`config.mk`:
```
export PLATFORM = ihp-sg13g2
export DESIGN_NAME = mvu_pe_acc_flat
export DESIGN_NICKNAME = d
export VERILOG_FILES = /design/src/rtl/mvu_pe_acc_pkg.sv /design/src/rtl/mvu_pe_acc_if.sv /design/src/rtl/mvu_pe_acc.sv /design/src/flat_wrapper.sv
export SDC_FILE = /design/constraint.sdc
export NUM_CORES = 1
export LEC_CHECK = 0
export ABC_AREA = 1
export BUFFER_PORTS_ARGS = -buffer_cell sg13g2_buf_1
export CORE_MARGIN = 25
export CORE_UTILIZATION = 60
export DETAILED_ROUTE_END_ITERATION = 16
export PLACE_DENSITY = 0.84
export SLEW_MARGIN = 20
export SYNTH_ARGS = -nofsm -noshare
export SYNTH_HDL_FRONTEND = slang
export SYNTH_SLANG_ARGS = --single-unit
```
`constraint.sdc`:
```
create_clock -name aclk -period 3.4 [get_ports aclk]
set_input_delay 0.85 -clock aclk [delete_from_list [all_inputs] [get_ports aclk]]
set_output_delay 0.85 -clock aclk [all_outputs]
set_load 0.03 [all_outputs]
```
`src/rtl/mvu_pe_acc_pkg.sv`:
```
// ----------------------------------------------------------------------------
// mvau_defn -- shared definitions for the MVU processing-element accumulator.
//
// Purpose : default word lengths, the fold-counter width helper and the
//           shared accumulator / partial-sum word typedefs used by the
//           mvu_pe_acc interface and module.
// Ports   : none (package).
// ----------------------------------------------------------------------------
package mvau_defn;

  // Default adder-tree sum width, accumulator width and synapse fold.
  localparam int unsigned TI_DEF = 32'd16;
  localparam int unsigned TO_DEF = 32'd24;
  localparam int unsigned SF_DEF = 32'd4;

  // Word types at the default widths.
  typedef logic [TI_DEF-1:0] sum_word_t;
  typedef logic [TO_DEF-1:0] acc_word_t;

  // Fold-counter width: $clog2(SF), never below one bit so SF == 1 still
  // yields a legal (constant-zero) counter.
  function automatic int unsigned fold_cnt_w(input int unsigned sf);
    if (sf > 32'd1) begin
      return $clog2(sf);
    end else begin
      return 32'd1;
    end
  endfunction

endpackage : mvau_defn

```
`src/rtl/mvu_pe_acc_if.sv`:
```
// ----------------------------------------------------------------------------
// mvu_pe_acc_if -- valid/ready streams around the PE accumulator.
//
// Purpose : bundles the partial-sum input stream and the dot-product output
//           stream of mvu_pe_acc.
// Signals : in_v/in_acc/in_rdy    partial-sum stream into the accumulator
//           out_v/out_acc/out_rdy completed dot-product stream out of it
// Modports: slave  -- the accumulator (consumes in_*, produces out_*)
//           master -- the environment (produces in_*, consumes out_*)
// ----------------------------------------------------------------------------
interface mvu_pe_acc_if
  import mvau_defn::*;
#(
  parameter int unsigned TI = TI_DEF,
  parameter int unsigned TO = TO_DEF
) ();

  logic          in_v;
  logic [TI-1:0] in_acc;
  logic          in_rdy;
  logic          out_v;
  logic [TO-1:0] out_acc;
  logic          out_rdy;

  modport slave (
    input  in_v, in_acc, out_rdy,
    output in_rdy, out_v, out_acc
  );

  modport master (
    output in_v, in_acc, out_rdy,
    input  in_rdy, out_v, out_acc
  );

endinterface : mvu_pe_acc_if

```
`src/rtl/mvu_pe_acc.sv`:
```
// ----------------------------------------------------------------------------
// mvu_pe_acc -- PE accumulator for a matrix-vector unit.
//
// Purpose : accumulates SF signed partial sums (TI bits, sign-extended to TO)
//           into one TO-bit dot product, wrapping modulo 2^TO, and presents
//           the result on a registered valid/ready output.
// Ports   : aclk    -- clock, all state on the rising edge
//           aresetn -- asynchronous active-low reset
//           s       -- mvu_pe_acc_if.slave (in_v/in_acc/in_rdy,
//                      out_v/out_acc/out_rdy)
// ----------------------------------------------------------------------------
module mvu_pe_acc
  import mvau_defn::*;
#(
  parameter int unsigned TI = TI_DEF,
  parameter int unsigned TO = TO_DEF,
  parameter int unsigned SF = SF_DEF
) (
  input logic          aclk,
  input logic          aresetn,
  mvu_pe_acc_if.slave  s
);

  localparam int unsigned   CW      = fold_cnt_w(SF);
  localparam logic [CW-1:0] CNT_ZERO = {CW{1'b0}};
  localparam logic [CW-1:0] CNT_LAST = CW'(SF - 32'd1);

  logic [CW-1:0] r_cnt;
  logic [TO-1:0] r_acc;
  logic          r_out_v;
  logic [TO-1:0] r_out_acc;

  logic [TO-1:0] w_ext;
  logic [TO-1:0] w_sum;
  logic          w_final;
  logic          w_in_rdy;
  logic          w_accept;

  // Sign-extend the incoming partial sum and form this beat's running total;
  // the first beat of a fold replaces the accumulator rather than adding.
  always_comb begin
    w_ext = TO'($signed(s.in_acc));
    w_sum = w_ext;
    if (r_cnt == CNT_ZERO) begin
      w_sum = w_ext;
    end else begin
      w_sum = r_acc + w_ext;
    end
  end

  // Only the final beat of a fold can be held off, and only while an
  // earlier result is still waiting for the downstream to take it.
  assign w_final  = (r_cnt == CNT_LAST);
  assign w_in_rdy = !w_final || !r_out_v || s.out_rdy;
  assign w_accept = s.in_v && w_in_rdy;

  assign s.in_rdy  = w_in_rdy;
  assign s.out_v   = r_out_v;
  assign s.out_acc = r_out_acc;

  // Fold counter: one step per accepted beat, wrapping after the final beat.
  always_ff @(posedge aclk or negedge aresetn) begin
    if (!aresetn) begin
      r_cnt <= CNT_ZERO;
    end else if (w_accept) begin
      if (w_final) begin
        r_cnt <= CNT_ZERO;
      end else begin
        r_cnt <= r_cnt + CW'(1'b1);
      end
    end else begin
      r_cnt <= r_cnt;
    end
  end

  // Running accumulator. The final beat goes straight to the output
  // register, so it is never written here (and never at all when SF == 1).
  always_ff @(posedge aclk or negedge aresetn) begin
    if (!aresetn) begin
      r_acc <= {TO{1'b0}};
    end else if (w_accept && !w_final) begin
      r_acc <= w_sum;
    end else begin
      r_acc <= r_acc;
    end
  end

  // Output register: loads on a final accept (even while handing off the
  // previous result, giving back-to-back results), clears on a bare handoff
  // and otherwise holds.
  always_ff @(posedge aclk or negedge aresetn) begin
    if (!aresetn) begin
      r_out_v   <= 1'b0;
      r_out_acc <= {TO{1'b0}};
    end else if (w_accept && w_final) begin
      r_out_v   <= 1'b1;
      r_out_acc <= w_sum;
    end else if (r_out_v && s.out_rdy) begin
      r_out_v   <= 1'b0;
      r_out_acc <= r_out_acc;
    end else begin
      r_out_v   <= r_out_v;
      r_out_acc <= r_out_acc;
    end
  end

endmodule : mvu_pe_acc

```
`src/flat_wrapper.sv`:
```
// flat-port wrapper written by rule: the top's interface ports become plain ports
module mvu_pe_acc_flat import mvau_defn::*;
#(
  parameter int unsigned TI = TI_DEF,
  parameter int unsigned TO = TO_DEF,
  parameter int unsigned SF = SF_DEF
)
  (aclk, aresetn, s_in_v, s_in_acc, s_out_rdy, s_in_rdy, s_out_v, s_out_acc);
  mvu_pe_acc_if #(.TI(TI), .TO(TO)) s_i ();
  input logic aclk;
  input logic aresetn;
  input wire logic [$bits(s_i.in_v)-1:0] s_in_v;
  input wire logic [$bits(s_i.in_acc)-1:0] s_in_acc;
  input wire logic [$bits(s_i.out_rdy)-1:0] s_out_rdy;
  output wire logic [$bits(s_i.in_rdy)-1:0] s_in_rdy;
  output wire logic [$bits(s_i.out_v)-1:0] s_out_v;
  output wire logic [$bits(s_i.out_acc)-1:0] s_out_acc;
  assign s_i.in_v = s_in_v;
  assign s_i.in_acc = s_in_acc;
  assign s_i.out_rdy = s_out_rdy;
  assign s_in_rdy = s_i.in_rdy;
  assign s_out_v = s_i.out_v;
  assign s_out_acc = s_i.out_acc;
  mvu_pe_acc #(.TI(TI), .TO(TO), .SF(SF)) u_core (.aclk(aclk), .aresetn(aresetn), .s(s_i));
endmodule
```
======== Word-level counts from Yosys, hierarchy flattened ========
Index checks and enable logic that the tools add are counted.
cells by class
  $add $sub $neg .......................... 2
  multiplexer cells ....................... 4
  reduce and logical (&&, ||, !) cells .... 10
  eq/ne operators ......................... 1
operators by type and width
  operator                                     number
  adder 24 bit                                 1
  2-to-1 mux 24 bit                            1
  logical AND 1 bit                            4
  adder 2 x 1 -> 2 bit, second input constant  1
  equality test 2 bit, second input constant   1
  logical NOT 1 bit                            2
  logical NOT 2 bit                            1
  logical OR 1 bit                             2
  2-to-1 mux 1 bit                             2
  2-to-1 mux 2 bit                             1
  nonzero test 2 bit                           1
storage, ports and cells
  input port bits ......................... 20
  output and inout bits ................... 26
  bits in registers ....................... 51
  word-level logic and storage cells ...... 21

======== Longest topological paths before layout ========
Gate-level depths: netlist of run 1.
  depth in word-level cells ............... 7
  gate-level depth with buffers ........... 27
  gate-level depth less buffers ........... 27

======== Worst setup path after synthesis of run 1 ========
No wires, ideal clock.
  path type ............................... input-to-reg
  start point ............................. in s_in_acc[0]
  end point ............................... reg u_core.r_out_acc[20] (netlist: u_core.s.out_acc[20])
  path buffers ............................ 0
  slack ................................... 0.812 ns
  data required time ...................... 3.283 ns
  library setup time ...................... 0.117 ns
  cell stages on the path ................. 26
  arrival ................................. 2.471 ns
  path through ............................ nand2_2 o21ai_1 nand2_1 nand2_2 nand2_2 nand3_1 nand3_1 nand3_1 nand3_1 nand2_2 nand2b_2 nand2b_2 nand3_1 nand2_2 nand3_1 nand2_2 nand4_1 nand2b_1 nand2_2 nand2_2 nand2_1 nand2_1 nand3_1 nand2_1 nand2_1 nand2_1
between the ends
  longest elaborated chain between the ends .. 2
RTL lines
  item                  RTL line            RTL
  from (decl)           flat_wrapper.sv:13  input wire logic [$bits(s_i.in_acc)-1:0] s_in_acc;
  adder 24 bit          mvu_pe_acc.sv:47    w_sum = r_acc + w_ext;
  2-to-1 mux 24 bit     mvu_pe_acc.sv:44    if (r_cnt == CNT_ZERO) begin
  to (signal assigned)  mvu_pe_acc.sv:94    r_out_acc <= {TO{1'b0}};
  to (signal assigned)  mvu_pe_acc.sv:97    r_out_acc <= w_sum;
  to (signal assigned)  mvu_pe_acc.sv:100   r_out_acc <= r_out_acc;
  to (decl)             mvu_pe_acc.sv:31    logic [TO-1:0] r_out_acc;
No other way between the ends.
A chain may end at the register's enable or synchronous reset.

======== Final worst setup path of run 1 ========
  start point ............................. in s_in_acc[0]
  end point ............................... reg u_core.r_acc[22]
between the ends
  longest elaborated chain between the ends .. 2
RTL lines
  item                  RTL line          RTL
  adder 24 bit          mvu_pe_acc.sv:47
  2-to-1 mux 24 bit     mvu_pe_acc.sv:44
  to (signal assigned)  mvu_pe_acc.sv:80  r_acc <= {TO{1'b0}};
  to (signal assigned)  mvu_pe_acc.sv:82  r_acc <= w_sum;
  to (signal assigned)  mvu_pe_acc.sv:84  r_acc <= r_acc;
  to (decl)             mvu_pe_acc.sv:29  logic [TO-1:0] r_acc;
No other way between the ends.

==> flow_metrics.py, run 1 <==
metrics = {
    "setup_path": {
        "cp.required_ns": 3.52,
        "cp-start-kind": "input port",
        "end_kind": "flop",
        "cp.arrival_ns": 2.89,
        "criticalPathCategory": "in2reg",
        "path_max_fanout": 3,
    },
    "final_layout": {
        "final_area_um2": 6140,
        "area_growth_pct": 9.70,
        "drive_gt1_frac": 0.0442,
        "finalNetCount": 492,
        "antenna_cells": 0,
    },
    "logic_synthesis": {
        "ys_top_cells_by_area": "dfrbpq_1, nand2_1, nor2_1, a21oi_1, xor2_1",
        "syn_nets": 424,
        "netlist_area_um2": 5600,
        "synth_area_per_cell_um2": 13.9,
        "syn_inst": 404,
        "yosys_warnings": 1,
        "synth_top_cell_area_share": 0.447,
        "synth_seq_area_share": 0.447,
        "synth_most_common_cell": "nand2_1",
        "synth_top_area_cell": "dfrbpq_1",
        "ys_seq_elements": 51,
        "synth_cell_type_count": 23,
        "yosys-top-cells-count": "nand2_1, nor2_1, dfrbpq_1, a21oi_1, inv_1",
        "synthFlopType": "dfrbpq_1",
    },
    "drt": {
        "route.metal3.wl_um": 4090,
        "wl_per_cell_um": 20.8,
        "wirelength_um": 9890,
        "first_iter_violations": 202,
        "via_per_inst": 5.77,
        "dr_total_vias": 2743,
        "wl_metal4_um": 303,
        "ant_nets": 0,
        "drc": 0,
        "wl_metal2_um": 5500,
        "drtPass1Iterations": 5,
    },
    "timing": {
        "fmax_mhz": 361,
        "drv_fanout": 0,
        "skew_ns": 0.00756,
        "setup_viol": 0,
        "slew_violations": 0,
        "min_period_ns": 2.77,
        "rsz0062_at_grt": "false",
        "hold_viol": 0,
        "fin_crit_sh": 0.814,
        "tightest_slew_ns": 0.335,
        "slew-limit-headroom": 0.866,
        "tns_ns": 0,
    },
    "floorplan": {
        "die_h_um": 147,
        "rows": 25,
        "initial_utilization": 0.617,
        "ios": 46,
        "taps": 0,
        "die_x_um": 147,
        "dieArea_um2": 21500,
        "core-area_um2": 9070,
    },
    "placement": {
        "place_area_um2": 5980,
        "hpwl_um": 7990,
        "io_buffers": 45,
        "gp_congestion": 0.477,
    },
    "global_route": {
        "grt_pass1_vias": 2720,
        "grt_antenna_before_repair": 0,
        "grt_use_total": 0.0669,
        "grt_max_degree": 9,
        "grt_pass1_wl_um": 16500,
        "gr-total-overflow": 0,
    },
    "pwr": {
        "peakVddDrop_mv": 4.30,
        "power.leakage_nw": 214,
        "p_per_area_nw_per_um2": 448,
    },
    "clocking": {
        "htree_levels": 3,
        "cts_tree": "done",
        "post_cts_resized": 0,
        "clkSinkCount": 51,
        "clk_latency_ns": 0.24,
        "clockBufferDepth": 2,
        "cts_buffers": 9,
        "clk_pin_slew_worst_paths_ns": 0.05,
        "cts_root_buf": "buf_4",
        "postCtsSetupBuffers": 0,
        "hold_buffers": 0,
    },
    "status": {
        "status": "completed",
    },
    "flow_run": {
        "cap_violations": 0,
    },
    "hold_path": {
        "hold_class": "reg2reg",
    },
}
registers in the layout (all words and copies together), names as in the netlist:
signal            count
u_core.s.out_v        1
u_core.r_cnt          2
u_core.s.out_acc     24
u_core.r_acc         24
layout by cell type, fill, tap and decap left out:
master	Yosys	layout
inv_1	33	38
nand2b_2	2	2
nand2_2	10	10
a22oi_1	2	2
a21o_1	1	1
nor2_1	59	59
and3_1	2	2
nand4_1	2	2
buf_4	4	9
nor2b_1	4	4
dfrbpq_1	51	51
buf_1	9	70
xnor2_1	7	7
nand3b_1	1	1
or2_1	2	2
nand2b_1	12	12
xor2_1	16	16
a21oi_1	44	44
mux2_1	11	11
o21ai_1	22	22
nand2_1	88	88
nand3_1	20	20
and2_1	2	2
metrics by stage:
step	hold slack (ns)	power [mW]	setup slack, ns	instances	utilization
after floorplan	0.271	2.23	0.812	404	-
after global placement	0.286	2.49	0.494	461	0.659
after detailed placement	0.284	2.53	0.425	461	0.659
after CTS	0.300	2.77	0.676	475	0.677
after global routing	0.317	2.95	0.415	475	0.677
final	0.297	2.75	0.632	475	0.677
final cells by class:
cell class	instances	area [µm²]
flip-flops and latches	51	2500
multi-input cells	307	2790
repair buffers	70	508
clock inverters	5	27.2
inverters	33	180
fillers	451	2930
clock buffers	9	131
worst paths after layout:
check                                startpoint                   end  slack (ns)  depth (start not counted)
hold / removal             u_core.s.out_acc[23]  u_core.s.out_acc[23]        0.30                          2
setup reg to reg                u_core.r_acc[0]      u_core.r_acc[22]        1.13                         24
setup / recovery                    s_in_acc[0]      u_core.r_acc[22]        0.63                         25
min in group asynchronous               aresetn       u_core.r_acc[1]        0.91                          1
max in group asynchronous               aresetn      u_core.r_acc[14]        1.87                          4
hold reg to reg            u_core.s.out_acc[23]  u_core.s.out_acc[23]        0.30                          2
per-layer routing:
layer | share of wire | global-route usage | up-vias
Metal5 | 0 | 0 | -
Metal2 | 0.56 | 0.183 | 1220
Metal3 | 0.41 | 0.0951 | 56
Metal1 | - | - | 1467
Metal4 | 0.031 | 0 | 0
logic make-up after synthesis:
group	synth area share
AOI/OAI and AO/OA	0.113
DFF	0.447
buffers and inverters	0.0542
and+or+nand+nor	0.291
xor gates and xnor gates	0.0597
muxes	0.0357
report_power, final:
group	switching [mW]	total [mW]	internal, mW
logic	0.742	1.19	0.448
registers	0.118	1.33	1.21
clock network	0.131	0.233	0.102
total	0.991	2.75	1.76
worst max-delay path, stage by stage:
cell	delay (ns)
buf_1	0.08
nand2_2	0.07
o21ai_1	0.15
nand2_1	0.09
nand2_2	0.06
nand2_2	0.05
nand3_1	0.06
nand3_1	0.09
nand3_1	0.07
nand3_1	0.12
nand2_2	0.07
nand2b_2	0.05
nand2b_2	0.03
nand3_1	0.11
nand2_2	0.06
nand3_1	0.11
nand2_2	0.06
nand4_1	0.14
nand2_2	0.07
nand3_1	0.13
nand3_1	0.07
nand2_1	0.05
o21ai_1	0.13
nand2_1	0.08
nand2_1	0.04
No activity file was read; power rests on OpenSTA's default activity.
==> run 2, diff against run 1 <==
- ABC_AREA: 1 -> 0
- CORE_UTILIZATION: 60 -> 55
- PLACE_DENSITY: 0.84 -> 0.79
- clock period: 3.4 -> 2.25 ns (I/O delays scaled with it)
==> run 2 against run 1 <==
  * Total power rose by 73%
  * Sequential cell count is the same
  * Hold slack worse by 0.016 ns
  * Register-to-register slack got worse by 0.77 ns
  * Wire length up 54%
  * Sequential share of layout area shrank 9.3 points
  * Non-clock buffer count up 50
  * Count of clock-buffer cells in the layout did not move
  * Critical path depth decreased by 14
  * Global-route usage rose by 0.86 points
  * Highest routed layer unchanged
==> flow_metrics.py, run 2 <==
metrics = {
    "status": {
        "status": "completed",
    },
    "logic_synthesis": {
        "netlist_area_um2": 7510,
        "yosys_warnings": 1,
        "post_synth_xor_area_fraction": 0.0657,
        "synth_cell_type_count": 36,
        "synth_area_per_cell_um2": 13.6,
        "ys_top_cells_by_area": "dfrbpq_1, o21ai_1, nand2_1, nor2_1, a21oi_1",
        "synth_comb_area_leader": "simple AND/OR/NAND/NOR gates",
        "synth_most_common_cell": "o21ai_1",
        "syn_nets": 572,
        "synth_compound_area_frac": 0.197,
        "yosys.area_share.simple": 0.281,
        "synth_top_area_cell": "dfrbpq_1",
        "synth_seq_area_share": 0.333,
        "synth_top_cell_area_share": 0.333,
        "synthMuxAreaShare": 0.0268,
        "syn_inst": 552,
        "yosys-top-cells-count": "o21ai_1, nand2_1, dfrbpq_1, nor2_1, a21oi_1",
        "ys_seq_elements": 51,
        "synthFlopType": "dfrbpq_1",
    },
    "setup_path": {
        "cp.arrival_ns": 2.12,
        "criticalPathCategory": "in2reg",
        "reg2reg_depth": 10,
        "cp.required_ns": 2.37,
        "cp-start-kind": "input port",
        "r2r-start": "u_core.r_acc[11]",
        "rrSetupSlack_ns": 0.36,
        "r2r_end": "u_core.r_acc[23]",
        "end_kind": "flop",
        "path_max_fanout": 8,
    },
    "floorplan": {
        "rows": 30,
        "core-area_um2": 13200,
        "ios": 46,
        "die_x_um": 167,
        "die_h_um": 167,
        "taps": 0,
        "dieArea_um2": 27800,
        "initial_utilization": 0.570,
    },
    "drt": {
        "drc": 0,
        "via_per_inst": 6.62,
        "wirelength_um": 15200,
        "ant_nets": 0,
        "dr_total_vias": 4202,
        "first_iter_violations": 362,
        "wl_per_cell_um": 24.0,
        "route.metal3.wl_um": 6580,
        "wl_metal2_um": 8030,
        "drtPass1Iterations": 4,
        "wl_metal4_um": 618,
    },
    "timing": {
        "hold_viol": 0,
        "slew-limit-headroom": 0.834,
        "setup_viol": 0,
        "skew_ns": 0.00893,
        "fin_crit_sh": 0.892,
        "slew_violations": 0,
        "min_period_ns": 2.01,
        "rsz0062_at_grt": "false",
        "fmax_mhz": 498,
        "tns_ns": 0,
        "drv_fanout": 0,
        "tightest_slew_ns": 0.416,
    },
    "clocking": {
        "post_cts_resized": 0,
        "htree_levels": 3,
        "clk_latency_ns": 0.24,
        "postCtsSetupBuffers": 0,
        "clkSinkCount": 51,
        "cts_root_buf": "buf_4",
        "hold_buffers": 0,
        "cts_tree": "done",
        "clockBufferDepth": 2,
        "clk_pin_slew_worst_paths_ns": 0.05,
        "cts_buffers": 9,
    },
    "final_layout": {
        "drive_gt1_frac": 0.0488,
        "area_growth_pct": 5.82,
        "multi_input_area_um2": 4280,
        "layout_common_cells": "buf_1, o21ai_1, nand2_1, nor2_1, dfrbpq_1",
        "final_area_um2": 7950,
        "final_common_cell": "buf_1",
        "regArea_um2": 2500,
        "fill_cells": 737,
        "antenna_cells": 0,
        "finalNetCount": 652,
    },
    "pwr": {
        "power.leakage_nw": 358,
        "p_per_area_nw_per_um2": 598,
        "peakVddDrop_mv": 7.57,
        "finalPower_mw": 4.75,
    },
    "flow_run": {
        "cap_violations": 0,
    },
    "global_route": {
        "grt_pass1_wl_um": 25400,
        "grt_antenna_before_repair": 0,
        "gr-total-overflow": 0,
        "grt_use_total": 0.0755,
        "grt_pass1_vias": 4155,
        "grt_max_degree": 9,
    },
    "placement": {
        "gp_congestion": 0.477,
        "hpwl_um": 12100,
        "place_area_um2": 7790,
        "io_buffers": 45,
    },
    "hold_path": {
        "worstHoldEndpoint": "u_core.s.out_acc[1]",
        "holdPathStages": 2,
        "min_from": "u_core.s.out_acc[1]",
        "hold_class": "reg2reg",
    },
}
==> run 2: changes by cell type after synthesis, moves of 10 or more <==
| cell | before | now |
|---|---|---|
| o21ai_1 | 22 | 68 |
| a221oi_1 | 0 | 18 |
| and2_1 | 2 | 13 |
| nand2_2 | 10 | 0 |
| inv_1 | 33 | 22 |
| nand2_1 | 88 | 59 |
| nor3_1 | 0 | 26 |
| nand4_1 | 2 | 16 |
| xnor2_1 | 7 | 24 |
| buf_1 | 9 | 28 |
| nor4_1 | 0 | 10 |
==> run 2: worst max-delay path by stage <==
stage	slack [ns]	to	cells past startpoint	startpoint
after floorplan	0.15	u_core.r_acc[12]	10	s_in_acc[2]
after global placement	0.09	u_core.r_acc[21]	11	s_in_acc[2]
after detailed placement	0.03	u_core.s.out_acc[16]	11	s_in_acc[2]
after CTS	0.27	u_core.s.out_acc[16]	11	s_in_acc[2]
after global routing	0.10	u_core.r_acc[23]	12	s_in_acc[6]
final	0.24	u_core.s.out_acc[16]	11	s_in_acc[2]
==> run 2: routing by layer <==
layer   up-vias  global-route usage  part of all wire
Metal4        0            0.000952             0.041
Metal1     2129                   -                 -
Metal5        -                   0                 0
Metal2     1936               0.196              0.53
Metal3      137               0.114              0.43
==> run 2: final cells by class <==
class | count | area share
clock buffer | 9 | 0.0164
clock inverter | 5 | 0.00343
inverter | 22 | 0.0151
multi-input combinational | 428 | 0.539
sequential | 51 | 0.314
timing repair buffer | 120 | 0.111
==> run 2: logic make-up (layout without fill, tap and decap cells) <==
logic type | count (synthesis) | in the layout
flip-flops | 51 | 51
AND/OR/NAND/NOR | 237 | 237
multiplexers | 11 | 11
AO/OA/AOI/OAI | 146 | 146
buffers and inverters | 73 | 156
XOR/XNOR | 34 | 34
==> run 2: through the flow <==
step | cells | worst slack (ns) | util | hold slack [ns]
final | 635 | 0.243 | 0.603 | 0.281
after global routing | 635 | 0.101 | 0.603 | 0.302
after detailed placement | 621 | 0.0270 | 0.591 | 0.275
after CTS | 635 | 0.271 | 0.603 | 0.288
after global placement | 621 | 0.0874 | 0.591 | 0.270
after floorplan | 552 | 0.148 | - | 0.280
==> run 2: critical path: stages <==
cell and delay (ns):
buf_1 0.09, a21o_1 0.13, a21o_1 0.17, nor4_2 0.22, nor2_2 0.10, a221oi_1 0.18
buf_4 0.17, nor2b_2 0.15, xnor2_1 0.08, a221oi_1 0.17, a21o_1 0.10
==> run 2: power breakdown <==
group          total (mW)  internal [mW]  switching [mW]
clock network       0.374          0.155           0.219
registers            2.06           1.80           0.265
logic                2.31          0.892            1.42
total                4.75           2.85            1.90
==> run 3, diff against run 2 <==
- CORE_UTILIZATION: 55 -> 60
- PLACE_DENSITY: 0.79 -> 0.82
- SKIP_LAST_GASP: unset -> 1
- clock period: 2.25 -> 2.1 ns (I/O delays scaled with it)
==> run 3 against run 2 <==
  * Final area up 2.6%
  * Non-clock buffer count up 27
  * Sequential power up 7%
  * Sequential cell count unchanged
  * Register-to-register slack worse by 0.11 ns
  * Clock skew down 0.0010 ns
  * Clock power up 6.1%
  * Global-route usage up 0.49 points
  * Cell count up 4.3%
  * Largest cell class unchanged
  * Largest power group unchanged
  * Highest routed layer is now Metal5
==> flow_metrics.py, run 3 (same netlist as run 2, synthesis figures left out) <==
metrics = {
    "timing": {
        "drv_fanout": 0,
        "slew-limit-headroom": 0.889,
        "fin_ws_ns": 0.144,
        "slew_violations": 0,
        "fin_crit_sh": 0.931,
        "setup_viol": 0,
        "fmax_mhz": 511,
        "tns_ns": 0,
        "min_period_ns": 1.96,
        "skew_ns": 0.00794,
        "tightest_slew_ns": 0.279,
        "hold_ws_ns": 0.284,
        "rsz0062_at_grt": "false",
        "hold_viol": 0,
    },
    "hold_path": {
        "min_from": "u_core.s.out_acc[15]",
        "hold_class": "reg2reg",
    },
    "floorplan": {
        "die_h_um": 162,
        "taps": 0,
        "core-area_um2": 12200,
        "rows": 29,
        "initial_utilization": 0.615,
        "dieArea_um2": 26200,
        "die_x_um": 162,
        "ios": 46,
    },
    "pwr": {
        "switching_share": 0.399,
        "peakVddDrop_mv": 6.14,
        "internal-power_mw": 3.12,
        "p_per_area_nw_per_um2": 637,
        "p_clk_frac": 0.076,
        "power.leakage_nw": 288,
        "seqPwrFrac": 0.425,
        "comb_power_share": 0.498,
        "p_sw_mw": 2.07,
    },
    "setup_path": {
        "cp-startpoint": "s_in_acc[6]",
        "critPathSlowestCell": "nor3_1",
        "cpLargestDelayFamily": "buffers and inverters",
        "cp.required_ns": 2.22,
        "end_kind": "flop",
        "cp.arrival_ns": 2.08,
        "cp-start-kind": "input port",
        "path_buf_inv": 5,
        "criticalPathCategory": "in2reg",
        "critPathMostFrequentCell": "buf_1",
        "r2r-start": "u_core.r_acc[2]",
        "crit_path_max_incr_delay_ns": 0.16,
        "path_max_fanout": 7,
        "path_cells": "buf_1, nor2_1, nor3_1, buf_1, nand2_1, a221oi_1, buf_2, nor3_2, o21ai_1, buf_2, buf_1, nor4_1, a21oi_1, nand3_1",
    },
    "global_route": {
        "grt_use_total": 0.0803,
        "grt_pass1_vias": 4130,
        "gr-total-overflow": 0,
        "grt_antenna_before_repair": 0,
        "grt_pass1_wl_um": 25000,
        "grt_max_degree": 9,
    },
    "drt": {
        "wl_per_cell_um": 23.4,
        "via_per_inst": 6.59,
        "wl_metal2_um": 8150,
        "ant_nets": 0,
        "route.metal3.wl_um": 6450,
        "first_iter_violations": 484,
        "dr_total_vias": 4360,
        "wirelength_um": 15500,
        "wl_metal4_um": 867,
        "drc": 0,
        "drtPass1Iterations": 5,
    },
    "clocking": {
        "post_cts_resized": 0,
        "cts_tree": "done",
        "clk_pin_slew_worst_paths_ns": 0.06,
        "hold_buffers": 0,
        "clkSinkCount": 51,
        "cts_root_buf": "buf_4",
        "clk_latency_ns": 0.24,
        "htree_levels": 3,
        "cts_buffers": 9,
        "clockBufferDepth": 2,
        "postCtsSetupBuffers": 0,
    },
    "final_layout": {
        "drive_gt1_frac": 0.0559,
        "final_common_cell": "buf_1",
        "fill_cells": 656,
        "antenna_cells": 0,
        "area_growth_pct": 8.58,
        "layout_common_cells": "buf_1, o21ai_1, nand2_1, nor2_1, dfrbpq_1",
        "finalNetCount": 679,
        "final_util": 0.668,
    },
    "placement": {
        "io_buffers": 45,
        "pre_cts_slack_ns": -0.0799,
        "gp_congestion": 0.500,
        "hpwl_um": 12300,
    },
    "status": {
        "status": "completed",
    },
    "flow_run": {
        "cap_violations": 0,
    },
}
run 3: cell count changes in the layout (fill, tap and decap cells not counted):
| cell | previous run | this run |
|---|---|---|
| buf_1 | 115 | 136 |
| buf_2 | 4 | 10 |
run 3: path summary, 6_finish.rpt:
kind	depth (start not counted)	slack, ns	to
worst max-delay path	14	0.14	u_core.r_acc[11]
worst min-delay path	2	0.28	u_core.s.out_acc[15]
worst max register to register	11	0.25	u_core.r_acc[16]
worst min register to register	2	0.28	u_core.s.out_acc[15]
max in group asynchronous	3	1.04	u_core.r_acc[2]
min in group asynchronous	1	0.57	u_core.s.out_acc[11]
run 3: tightest hold or removal path, delay by kind of cell (launching register included):
kind / cells / cell delay, ns
and+or+nand+nor: 1 / 0.04
AOI/OAI and AO/OA: 1 / 0.04
DFF: 1 / 0.18
run 3: power by group through the flow:
| stage | Clock (mW) | Sequential, mW | Combinational, mW |
|---|---|---|---|
| 6_report | 0.397 | 2.21 | 2.58 |
| 5_1_grt | 0.452 | 2.25 | 2.85 |
| 4_1_cts | 0.411 | 2.21 | 2.56 |
| 3_5_place_dp | 0 | 2.22 | 2.55 |
| 3_3_place_gp | 0 | 2.20 | 2.45 |
| 2_1_floorplan | 0 | 2.28 | 1.90 |
run 3: final cells by class:
cell class	count	area, µm²	share of cell area
Inverter	22	120	0.0147
Timing Repair Buffer	147	1090	0.134
Clock buffer	9	131	0.0160
Clock inverter	5	27.2	0.00334
Multi-Input combinational cell	428	4280	0.525
Sequential cell	51	2500	0.306
run 3: metrics by stage:
step                      std cells  instance area [µm²]  total power [mW]
final                           662                 8150              5.19
after global routing            662                 8150              5.56
after CTS                       662                 8150              5.18
after detailed placement        648                 7990              4.78
after global placement          648                 7990              4.65
after floorplan                 552                 7510              4.18
run 3: per-layer routing:
metal   vias up  track usage  part of all wire
Metal1     2187            -                 -
Metal4        4      0.00138             0.056
Metal3      185        0.118              0.42
Metal5        -            0            0.0017
Metal2     1984        0.213              0.53
